$ cat src/rtl/surf_stream_pkg.sv
// surf_stream_pkg: shared FSM states and round-robin next-grant search for surf_stream_merge
package surf_stream_pkg;
  typedef enum logic [1:0] {IDLE, PASS, TERM} state_e;
  // First requester after last (wrapping modulo n); returns last itself when nothing requests
  function automatic logic [3:0] rr_next(input logic [15:0] req, input logic [3:0] last, input int n);
    int idx;
    rr_next = last;
    for (int i = 16; i >= 1; i--) begin
      idx = (int'(last) + i) % n;
      if (i <= n && req[idx]) rr_next = 4'(idx);
    end
  endfunction
endpackage

$ cat src/rtl/surf_stream_merge_rr_arbiter.sv
// rr_arbiter: combinational round-robin pick of the next requester after last_grant
module rr_arbiter
  import surf_stream_pkg::*;
#(
  parameter int NCHAN = 7
) (
  input  logic [NCHAN-1:0]         request,
  input  logic [$clog2(NCHAN)-1:0] last_grant,
  output logic [$clog2(NCHAN)-1:0] next_grant,
  output logic                     valid
);
  localparam int GW = $clog2(NCHAN);
  assign next_grant = GW'(rr_next(16'(request), 4'(last_grant), NCHAN));
  assign valid = |request;
endmodule

$ cat src/rtl/surf_stream_merge.sv
// surf_stream_merge: packet-atomic round-robin merge of NCHAN AXI4S streams into one registered master.
// Define SURF_STREAM_MERGE_WATCHDOG_EN to add the stalled-packet watchdog (TERM state, m_tuser, timeout_count_o).
module surf_stream_merge
  import surf_stream_pkg::*;
#(
  parameter int NCHAN          = 7,
  parameter int DATA_WIDTH     = 8,
  parameter int TIMEOUT_CYCLES = 1024
) (
  input  logic                        sysclk_i,
  input  logic                        rst_i,
  input  logic [NCHAN*DATA_WIDTH-1:0] s_tdata,
  input  logic [NCHAN-1:0]            s_tvalid,
  output logic [NCHAN-1:0]            s_tready,
  input  logic [NCHAN-1:0]            s_tlast,
  input  logic [NCHAN-1:0]            enable_i,
  output logic [DATA_WIDTH-1:0]       m_tdata,
  output logic                        m_tvalid,
  input  logic                        m_tready,
  output logic                        m_tlast,
  output logic [$clog2(NCHAN)-1:0]    m_tdest,
  output logic                        m_tuser,
  output logic [31:0]                 pkt_count_o,
  output logic [15:0]                 timeout_count_o
);
  localparam int GW = $clog2(NCHAN);
  if (NCHAN < 2 || NCHAN > 16 || TIMEOUT_CYCLES < 1) begin : g_bad_param
    $error("surf_stream_merge: parameter out of range");
  end
  state_e                state_q;
  logic [GW-1:0]         grant_q, arb_grant, m_tdest_q;
  logic [DATA_WIDTH-1:0] m_tdata_q;
  logic                  m_tvalid_q, m_tlast_q, arb_valid, out_free, accept;
  logic [31:0]           pkt_count_q;
`ifdef SURF_STREAM_MERGE_WATCHDOG_EN
  logic                  m_tuser_q;
  logic [15:0]           timeout_count_q;
  logic [31:0]           wd_q;
`endif
  rr_arbiter #(.NCHAN(NCHAN)) u_arb (
    .request   (enable_i & s_tvalid),
    .last_grant(grant_q),
    .next_grant(arb_grant),
    .valid     (arb_valid)
  );
  assign out_free = !m_tvalid_q || m_tready;
  assign accept   = (state_q == PASS) && s_tvalid[grant_q] && out_free;
  assign s_tready = (state_q == PASS && out_free) ? NCHAN'(1) << grant_q : '0;
  always_ff @(posedge sysclk_i) begin
    if (rst_i) begin
      state_q     <= IDLE;
      grant_q     <= GW'(NCHAN - 1);
      m_tvalid_q  <= 1'b0;
      m_tlast_q   <= 1'b0;
      m_tdata_q   <= '0;
      m_tdest_q   <= '0;
      pkt_count_q <= '0;
`ifdef SURF_STREAM_MERGE_WATCHDOG_EN
      m_tuser_q       <= 1'b0;
      timeout_count_q <= '0;
      wd_q            <= '0;
`endif
    end else begin
      if (m_tready) m_tvalid_q <= 1'b0;
      case (state_q)
        IDLE: if (arb_valid) begin
          grant_q <= arb_grant;
          state_q <= PASS;
        end
        PASS: if (accept) begin
          m_tvalid_q <= 1'b1;
          m_tdata_q  <= s_tdata[grant_q*DATA_WIDTH +: DATA_WIDTH];
          m_tlast_q  <= s_tlast[grant_q];
          m_tdest_q  <= grant_q;
`ifdef SURF_STREAM_MERGE_WATCHDOG_EN
          m_tuser_q  <= 1'b0;
          wd_q       <= '0;
`endif
          if (s_tlast[grant_q]) begin
            state_q     <= IDLE;
            pkt_count_q <= pkt_count_q + 32'd1;
          end
        end
`ifdef SURF_STREAM_MERGE_WATCHDOG_EN
        else if (!s_tvalid[grant_q]) begin
          wd_q <= wd_q + 32'd1;
          if (wd_q == 32'(TIMEOUT_CYCLES - 1)) state_q <= TERM;
        end
        TERM: if (out_free) begin
          m_tvalid_q      <= 1'b1;
          m_tdata_q       <= '0;
          m_tlast_q       <= 1'b1;
          m_tuser_q       <= 1'b1;
          m_tdest_q       <= grant_q;
          timeout_count_q <= timeout_count_q + {15'd0, timeout_count_q != 16'hFFFF};
          pkt_count_q     <= pkt_count_q + 32'd1;
          wd_q            <= '0;
          state_q         <= IDLE;
        end
`endif
        default: state_q <= IDLE;
      endcase
    end
  end
  assign m_tvalid    = m_tvalid_q;
  assign m_tdata     = m_tdata_q;
  assign m_tlast     = m_tlast_q;
  assign m_tdest     = m_tdest_q;
  assign pkt_count_o = pkt_count_q;
`ifdef SURF_STREAM_MERGE_WATCHDOG_EN
  assign m_tuser         = m_tuser_q;
  assign timeout_count_o = timeout_count_q;
`else
  assign m_tuser         = 1'b0;
  assign timeout_count_o = '0;
`endif
endmodule

$ cat config.mk
export PLATFORM = asap7
export DESIGN_NAME = surf_stream_merge
export DESIGN_NICKNAME = d
export VERILOG_FILES = /design/src/rtl/surf_stream_pkg.sv /design/src/rtl/surf_stream_merge_rr_arbiter.sv /design/src/rtl/surf_stream_merge.sv
export SDC_FILE = /design/constraint.sdc
export NUM_CORES = 1
export LEC_CHECK = 0
export BUFFER_PORTS_ARGS = -buffer_cell BUFx2_ASAP7_75t_R
export CAP_MARGIN = 20
export CORE_MARGIN = 1
export CORE_UTILIZATION = 53
export CORNER = TC
export CTS_BUF_LIST = BUFx4_ASAP7_75t_R BUFx8_ASAP7_75t_R BUFx16f_ASAP7_75t_R
export DETAILED_ROUTE_END_ITERATION = 10
export PLACE_DENSITY_LB_ADDON = 0.1
export SETUP_SLACK_MARGIN = 15.0
export SLEW_MARGIN = 10
export SYNTH_ARGS = -nofsm -noshare
export SYNTH_HDL_FRONTEND = slang
export SYNTH_SLANG_ARGS = --single-unit
$ cat constraint.sdc
# times in ps, capacitances in fF
create_clock -name sysclk_i -period 517 [get_ports sysclk_i]
set_input_delay 77.55 -clock sysclk_i [delete_from_list [all_inputs] [get_ports sysclk_i]]
set_output_delay 77.55 -clock sysclk_i [all_outputs]
set_load 5 [all_outputs]
==> results of run 1 <==
## worst max-delay path: cells and delay by family, from the launching register on
kind	cells	cell delay, ps
simple gates	8	375
flops	1	69
xor+xnor	1	17
## cell families after synthesis
family	count (synthesis)	share of synthesized area, %
AOI/OAI and AO/OA	134	26.4
xor gates and xnor gates	19	5.26
buffers and inverters	120	11.5
DFF	49	24.5
other	1	0.0752
and+or+nand+nor	206	32.1
## worst paths after layout
path	depth (start not counted)	endpoint	start
max	9	pkt_count_o[31]	pkt_count_o[0]
min	2	m_tlast	rst_i
max reg2reg	9	pkt_count_o[31]	pkt_count_o[0]
min reg2reg	2	pkt_count_o[16]	pkt_count_o[16]
## through the flow
stage               instance area, um2  hold slack [ps]  instances  utilization, %  setup slack (ps)
detailed placement                67.8             69.1        711            63.4              48.3
global route                      68.5             38.2        719            64.1              37.0
floorplan                         58.9             66.2        545               -              68.8
CTS                               68.5             38.8        719            64.1              46.9
global placement                  67.8             68.7        711            63.4              54.4
finish                            68.5             39.7        719            64.1              44.3
## routing by layer
metal  vias up  track usage [%]
M1        2010                -
M2        2557             20.3
M3         353             21.4
M4         105             2.75
M5           0             4.11
M6           0                0
M7           -                0
## cell type report
| cell class | instances | area (um2) |
|---|---|---|
| fillers | 635 | 38.4 |
| well taps | 76 | 2.22 |
| clock inverters | 3 | 0.204 |
| inverters | 70 | 3.08 |
| tie cells | 17 | 0.744 |
| flip-flops and latches | 49 | 14.3 |
| clock buffers | 5 | 0.510 |
| multi-input cells | 359 | 37.1 |
| repair buffers | 140 | 10.3 |
## flip-flops by register name, summed over array words and instances, names as in the netlist
name         cells
m_tdata          8
m_tdest          3
grant_q          3
m_tvalid         1
pkt_count_o     32
state_q          1
m_tlast          1
## cell usage in the layout (no fill, tap or decap), drive strengths merged, types with 15 or more instances in the layout
master,instances
NAND2,40
DFFHQN,49
OAI21,15
INV,73
TIELO,17
AND2,46
OR3,23
XNOR2,18
BUF,145
OA211,34
NOR2,17
AO21,41
AND3,45
## power by group through the flow
| stage | combinational, uW | clock [uW] | sequential, uW |
|---|---|---|---|
| finish | 432 | 55.5 | 152 |
| global route | 451 | 60.4 | 153 |
| CTS | 431 | 56.8 | 152 |
| detailed placement | 430 | 0 | 157 |
| global placement | 428 | 0 | 157 |
| floorplan | 387 | 0 | 151 |
==> flow_summary.yaml, run 1 <==
run_status:
  status: "complete, no violations"
drt:
  via_per_inst: 6.99
  drc: 0
  top_layer: "M5"
  wl_m2_um: 435
  routedWlPerCell_um: 1.81
  dr.pass1.iters: 4
  wl_mm: 1.30
  first_iter_violations: 98
  wl_m3_um: 640
  wl_m4_um: 126
  ant_nets: 0
  vias: 5025
timing:
  hold_viol: 0
  grt_setup_unrepaired: "no"
  finClkSkew_ps: 3.95
  finalCritPeriodShare_pct: 91.4
  maxSlewViolCount: 0
  worst_pin_slew_ps: 156
  setup_viol: 0
  fmax_mhz: 2120
  relSlewSlack_pct: 51.2
  fin_crit_ps: 473
  tns_ps: 0
floorplan:
  rows: 38
  dieWidth_um: 12.5
  core_um2: 107
  start_util_pct: 54.4
  dieHeight_um: 12.5
  io_pins: 149
  die-area_um2: 156
setup_path:
  critical_path.cell_chain: "OR3x1 -> OR2x2 -> OR4x1 -> OR5x1 -> OR4x1 -> OR5x1 -> OR4x1 -> XNOR2x1 -> AND2x4"
  critPathCaptureType: "flop"
  crit_top_cell: "OR4x1"
  cp.arrival_ps: 520
  required_ps: 564
  reg2reg_slack_ps: 44
  path_class: "reg -> reg"
  slowest_stage: "DFFHQNx1"
  critPathMaxFanout: 6
  cp_slowest_stage_delay_ps: 69
  startpoint_type: "flop"
clock_tree:
  cts_max_path_buffers: 2
  cts_made_buffers: 5
  clk_pin_slew_ps: 28
  cts_setup_buffers: 0
  htreeDepth: 2
  clock_latency_ps: 58
  cts_sinks: 49
  cts-root-buf: "BUFx4"
  cts_resized: 0
  postCtsHoldBufs: 0
  cts_tree: "done"
final_layout:
  drive_above_1_share_pct: 42.0
  area_delta_synth_final_pct: 17.8
  antenna_cells: 0
  finalNetCount: 722
synth:
  ys_ff_latch: 49
  synthArstFlopShare_pct: 0
  synth_area_per_cell_um2: 0.110
  synthTopCellsByCount: "69 x INVx1, 50 x BUFx2, 49 x DFFHQNx1"
  ys_top_cells_by_area: "DFFHQNx1 25%, OA211x2 6.8%, AND2x2 6.8%, AND3x1 6.8%, BUFx2 6.3%"
  yosysMostFrequentCell: "INVx1"
  yosysWarnings: 1
  yosysTopAreaCell: "DFFHQNx1"
  synth_top_area_share_pct: 24.5
  synthDistinctLibCells: 33
  ys.flop_type: "DFFHQNx1"
  syn_inst: 529
  ys_seq_area_share_pct: 24.5
  synthesis.area_um2: 58.2
pwr:
  p_comb_share_pct: 67.5
  power_density_nw_per_um2: 9330
  p_sw_uw: 288
  leakagePower_uw: 0.0618
  sw_frac_of_total_pct: 45.0
  p_clk_share_pct: 8.7
  peakVddDrop_mv: 3.55
  p_int_uw: 351
  seqPwrFrac_pct: 23.8
  p_total_uw: 639
place:
  hpwl_mm: 1.03
  io_buffer_count: 131
  place_congestion: 0.530
global_route:
  grt_pass1_vias: 4815
  grt_max_degree: 59
  grt_pass1_wl_mm: 2.06
  grt-ovfl-total: 0
  track_usage_pct: 10.0
job:
  drv_cap: 0
min_path:
  min_path_type: "in -> reg"
No activity file was read; power rests on OpenSTA's default activity.
==> inputs of run 2 (changes only) <==
--- a/config.mk
+++ b/config.mk
@@ -7,13 +7,16 @@
 export LEC_CHECK = 0
 export BUFFER_PORTS_ARGS = -buffer_cell BUFx2_ASAP7_75t_R
 export CAP_MARGIN = 20
+export CELL_PAD_IN_SITES_DETAIL_PLACEMENT = 1
+export CELL_PAD_IN_SITES_GLOBAL_PLACEMENT = 2
 export CORE_MARGIN = 1
-export CORE_UTILIZATION = 53
+export CORE_UTILIZATION = 31
 export CORNER = TC
 export CTS_BUF_LIST = BUFx4_ASAP7_75t_R BUFx8_ASAP7_75t_R BUFx16f_ASAP7_75t_R
 export DETAILED_ROUTE_END_ITERATION = 10
 export PLACE_DENSITY_LB_ADDON = 0.1
 export SETUP_SLACK_MARGIN = 15.0
+export SKIP_LAST_GASP = 1
 export SLEW_MARGIN = 10
 export SYNTH_ARGS = -nofsm -noshare
 export SYNTH_HDL_FRONTEND = slang
==> run 2 against run 1 <==
Net effect:
- routed wire length is 20% higher
- clock skew is 0.17 ps higher
- count of clock-buffer cells in the layout is 2 higher
- die area is 58% higher
- sequential share of layout area is 0.25 points lower
- maximum frequency is 0.17% higher
- highest routed layer unchanged
- via count is 1.4% lower
==> flow_summary.yaml, run 2 (synthesized netlist as in run 1, its figures left out) <==
pwr:
  p_sw_uw: 293
  peakVddDrop_mv: 1.95
  leakagePower_uw: 0.0620
  p_comb_share_pct: 67.1
  sw_frac_of_total_pct: 44.8
  p_clk_share_pct: 9.7
  seqPwrFrac_pct: 23.1
  power_density_nw_per_um2: 9420
  p_int_uw: 361
setup_path:
  critPathCaptureType: "flop"
  startpoint_type: "flop"
  path_class: "reg -> reg"
  cp.arrival_ps: 520
  required_ps: 565
  critical_path.cell_chain: "BUFx6f -> OA211x2 -> OA21x2 -> OR5x1 -> OR4x1 -> OR5x1 -> OR4x1 -> XNOR2x1 -> AND2x4"
  slowest_stage: "OR5x1"
  cp_slowest_stage_delay_ps: 66
  critPathMaxFanout: 43
timing:
  worst_pin_slew_ps: 181
  finalCritPeriodShare_pct: 91.3
  finClkSkew_ps: 4.12
  grt_setup_unrepaired: "no"
  maxSlewViolCount: 0
  hold_viol: 0
  relSlewSlack_pct: 43.5
  fmax_mhz: 2120
  tns_ps: 0
  setup_viol: 0
  fin_crit_ps: 472
clock_tree:
  cts_made_buffers: 5
  cts-root-buf: "BUFx4"
  cts_sinks: 49
  cts_setup_buffers: 0
  clock_latency_ps: 58
  cts_tree: "done"
  cts_resized: 0
  htreeDepth: 2
  clk_pin_slew_ps: 27
  postCtsHoldBufs: 0
  cts_max_path_buffers: 2
drt:
  wl_m2_um: 609
  via_per_inst: 6.68
  wl_m3_um: 727
  dr.pass1.iters: 3
  drc: 0
  ant_nets: 0
  wl_m4_um: 95
  wl_mm: 1.55
  first_iter_violations: 153
  routedWlPerCell_um: 2.09
  vias: 4953
final_layout:
  finalNonFillerCells: 742
  largest_reg_flops: 32
  area_delta_synth_final_pct: 19.2
  drive_above_1_share_pct: 41.9
  finalNetCount: 721
  antenna_cells: 0
  layout.cells.most_common_list: "131 x BUFx2, 69 x INVx1, 48 x DFFHQNx1"
  final_common_cell: "BUFx2"
min_path:
  min_path_type: "in -> reg"
place:
  place_congestion: 0.562
  hpwl_mm: 1.23
  dp_cells: 734
  io_buffer_count: 131
floorplan:
  dieWidth_um: 15.7
  die-area_um2: 247
  rows: 50
  dieHeight_um: 15.7
  start_util_pct: 31.6
  core_um2: 184
  io_pins: 149
global_route:
  grt_pass1_vias: 5011
  track_usage_pct: 7.60
  grt_max_degree: 59
  grt_pass1_wl_mm: 2.44
  grt-ovfl-total: 0
run_status:
  status: "complete, no violations"
job:
  drv_cap: 0
run 2: cell types whose count changed in the layout (fill, tap and decap cells not counted), sizes merged:
cell	previous run	this run
INV	73	71
BUF	145	146
run 2: area by class of cell:
class	instances	area [um2]
multi-input combinational	359	37.1
inverter	70	3.08
tap	100	2.92
fill	1252	115
tie	17	0.744
clock buffer	7	0.787
clock inverter	1	0.0729
timing repair buffer	139	10.3
sequential	49	14.3
run 2: through the flow:
stage | setup slack, ps | utilization (%) | power, uW | hold slack, ps | area, um2
6_report | 45.1 | 37.6 | 654 | 41.3 | 69.4
5_1_grt | 32.2 | 37.6 | 683 | 39.2 | 69.4
3_5_place_dp | 43.2 | 37.1 | 598 | 69.3 | 68.5
4_1_cts | 44.6 | 37.6 | 660 | 39.8 | 69.4
2_1_floorplan | 68.8 | - | 539 | 66.2 | 58.9
3_3_place_gp | 49.4 | 37.1 | 596 | 69.1 | 68.5
run 2: routing by layer:
| metal | vias up | global-route usage, % | part of all wire, % |
|---|---|---|---|
| M1 | 2008 | - | - |
| M2 | 2572 | 16.1 | 39 |
| M3 | 254 | 15.3 | 47 |
| M4 | 119 | 1.73 | 6.1 |
| M5 | 0 | 3.77 | 7.8 |
| M6 | 0 | 0 | 0 |
| M7 | - | 0 | 0 |
run 2: path summary, 6_finish.rpt:
kind	cells after the start	start	end	slack, ps
worst max-delay path	9	grant_q[0]	pkt_count_o[31]	45
worst min register to register	2	pkt_count_o[16]	pkt_count_o[16]	68
worst min-delay path	2	rst_i	pkt_count_o[4]	41
worst max register to register	9	grant_q[0]	pkt_count_o[31]	45
run 2: power by group through the flow:
stage	logic [uW]	clock network, uW	registers (uW)
after detailed placement	441	0	157
after floorplan	387	0	151
after global placement	439	0	156
final	439	63.6	151
after global routing	462	68.7	153
after CTS	442	65.8	151
run 2: critical path: cells and delay by family (launching register included):
kind                      cells  cell delay, ps
xor gates and xnor gates      1              17
DFF                           1              63
and+or+nand+nor               5             244
buffers and inverters         1              35
AOI/OAI and AO/OA             2              84
==> inputs of run 3 (changes only) <==
--- a/config.mk
+++ b/config.mk
@@ -7,10 +7,10 @@
 export LEC_CHECK = 0
 export BUFFER_PORTS_ARGS = -buffer_cell BUFx2_ASAP7_75t_R
 export CAP_MARGIN = 20
-export CELL_PAD_IN_SITES_DETAIL_PLACEMENT = 1
-export CELL_PAD_IN_SITES_GLOBAL_PLACEMENT = 2
+export CELL_PAD_IN_SITES_DETAIL_PLACEMENT = 0
+export CELL_PAD_IN_SITES_GLOBAL_PLACEMENT = 1
 export CORE_MARGIN = 1
-export CORE_UTILIZATION = 31
+export CORE_UTILIZATION = 39
 export CORNER = TC
 export CTS_BUF_LIST = BUFx4_ASAP7_75t_R BUFx8_ASAP7_75t_R BUFx16f_ASAP7_75t_R
 export DETAILED_ROUTE_END_ITERATION = 10
==> run 3 against run 2 <==
Net effect:
- power shrank 0.94%
- register-to-register slack better by 4 ps
- sequential cell count unchanged
- combinational power shrank 1%
- sequential share of layout area is 0.14 points higher
- critical path depth did not move
- die area down 18%
- final cell count fell by 1.8%
- hold slack gained 0.70 ps
- maximum frequency up 0.90%
- sequential power about the same
==> flow_summary.yaml, run 3 (synthesized netlist as in run 1, its figures left out) <==
drt:
  first_iter_violations: 138
  routedWlPerCell_um: 1.98
  via_per_inst: 6.86
  wl_mm: 1.44
  vias: 5000
  ant_nets: 0
  drc: 0
  dr.pass1.iters: 4
global_route:
  grt_pass1_wl_mm: 2.21
  grt_max_degree: 56
  grtUsagem3_pct: 17.4
  track_usage_pct: 8.56
  grt_pass1_vias: 4804
  grt.busiest_layer: "M2"
  grt_use_m2_pct: 18.2
  grt-ovfl-total: 0
  grtUsagem4_pct: 2.02
floorplan:
  dieHeight_um: 14.2
  core_um2: 144
  io_pins: 149
  rows: 44
  die-area_um2: 202
  start_util_pct: 40.3
  dieWidth_um: 14.2
final_layout:
  antenna_cells: 0
  area_delta_synth_final_pct: 18.3
  nFillCells: 849
  final_area_um2: 68.9
  finalNonFillerCells: 729
  utilization_pct: 47.7
  layout.cells.most_common_list: "131 x BUFx2, 69 x INVx1, 48 x DFFHQNx1"
  largest_reg_flops: 32
  finalNetCount: 721
  drive_above_1_share_pct: 41.8
  final_common_cell: "BUFx2"
clock_tree:
  cts_resized: 0
  postCtsHoldBufs: 0
  cts_sinks: 49
  htreeDepth: 2
  clock_latency_ps: 57
  cts_setup_buffers: 0
  cts_made_buffers: 5
  cts_max_path_buffers: 2
  cts-root-buf: "BUFx4"
  cts_tree: "done"
  clk_pin_slew_ps: 25
setup_path:
  path_class: "reg -> reg"
  critPathCaptureType: "flop"
  required_ps: 566
  critPathMaxFanout: 6
  cp.arrival_ps: 517
  crit_top_cell: "OR4x1"
  critical_path.cell_chain: "OR3x1 -> OR2x2 -> OR4x1 -> OR5x1 -> OR4x1 -> OR5x1 -> OR4x1 -> XNOR2x1 -> AND2x4"
  slowest_stage: "DFFHQNx1"
  cp_slowest_stage_delay_ps: 68
  startpoint_type: "flop"
timing:
  grt_setup_unrepaired: "no"
  maxSlewViolCount: 0
  finalCritPeriodShare_pct: 90.5
  fmax_mhz: 2140
  setup_viol: 0
  finClkSkew_ps: 3.43
  fin_crit_ps: 468
  tns_ps: 0
  hold_viol: 0
  worst_pin_slew_ps: 162
  relSlewSlack_pct: 49.3
place:
  placed_cell_area_um2: 68.1
  hpwl_mm: 1.13
  dp_cells: 722
  io_buffer_count: 131
  place_congestion: 0.552
min_path:
  min_path_type: "in -> reg"
pwr:
  power_density_nw_per_um2: 9400
  leakagePower_uw: 0.0618
  peakVddDrop_mv: 2.56
job:
  drv_cap: 0
run_status:
  status: "complete, no violations"
==> run 3: cell count changes in the layout (fill, tap and decap cells not counted), sizes merged <==
| cell | delta |
|---|---|
| INV | -1 |
==> run 3: path summary, 6_finish.rpt <==
kind              startpoint               to  slack, ps  cells past startpoint
min reg2reg  pkt_count_o[30]  pkt_count_o[30]         69                      2
max           pkt_count_o[0]  pkt_count_o[31]         49                      9
min                    rst_i   pkt_count_o[4]         42                      2
max reg2reg   pkt_count_o[0]  pkt_count_o[31]         49                      9
==> run 3: critical path: cells and delay by family, from the launching register on <==
family | cells | cell delay, ps
and+or+nand+nor | 8 | 373
DFF | 1 | 68
xor gates and xnor gates | 1 | 16
==> run 3: layer usage <==
metal,vias up,wire length (um)
M4,110,96
M6,0,0
M1,2008,-
M5,0,109
M3,295,691
M2,2587,544
M7,-,0
==> run 3: power by group <==
| part | switching [uW] | total, uW | leakage, uW | internal, uW |
|---|---|---|---|---|
| Combinational | 242 | 434 | 0.0500 | 192 |
| Clock | 32.8 | 60.3 | 0.000955 | 27.5 |
| Sequential | 14.2 | 153 | 0.0109 | 139 |
| Total | 289 | 647 | 0.0618 | 359 |
==> run 3: cell type report <==
cell class	instances	area, um2	area share [%]
clock buffers	7	0.787	1.14
inverters	70	3.08	4.47
multi-input cells	359	37.1	53.9
flip-flops and latches	49	14.3	20.8
well taps	88	2.57	3.73
tie cells	17	0.744	1.08
repair buffers	139	10.2	14.9
==> run 3: through the flow <==
step | total power [uW] | hold slack [ps] | setup slack (ps)
floorplan | 539 | 66.2 | 68.8
global placement | 590 | 68.9 | 53.4
detailed placement | 592 | 69.4 | 49.0
CTS | 650 | 40.3 | 49.4
global route | 674 | 39.5 | 37.4
finish | 647 | 42.0 | 49.3
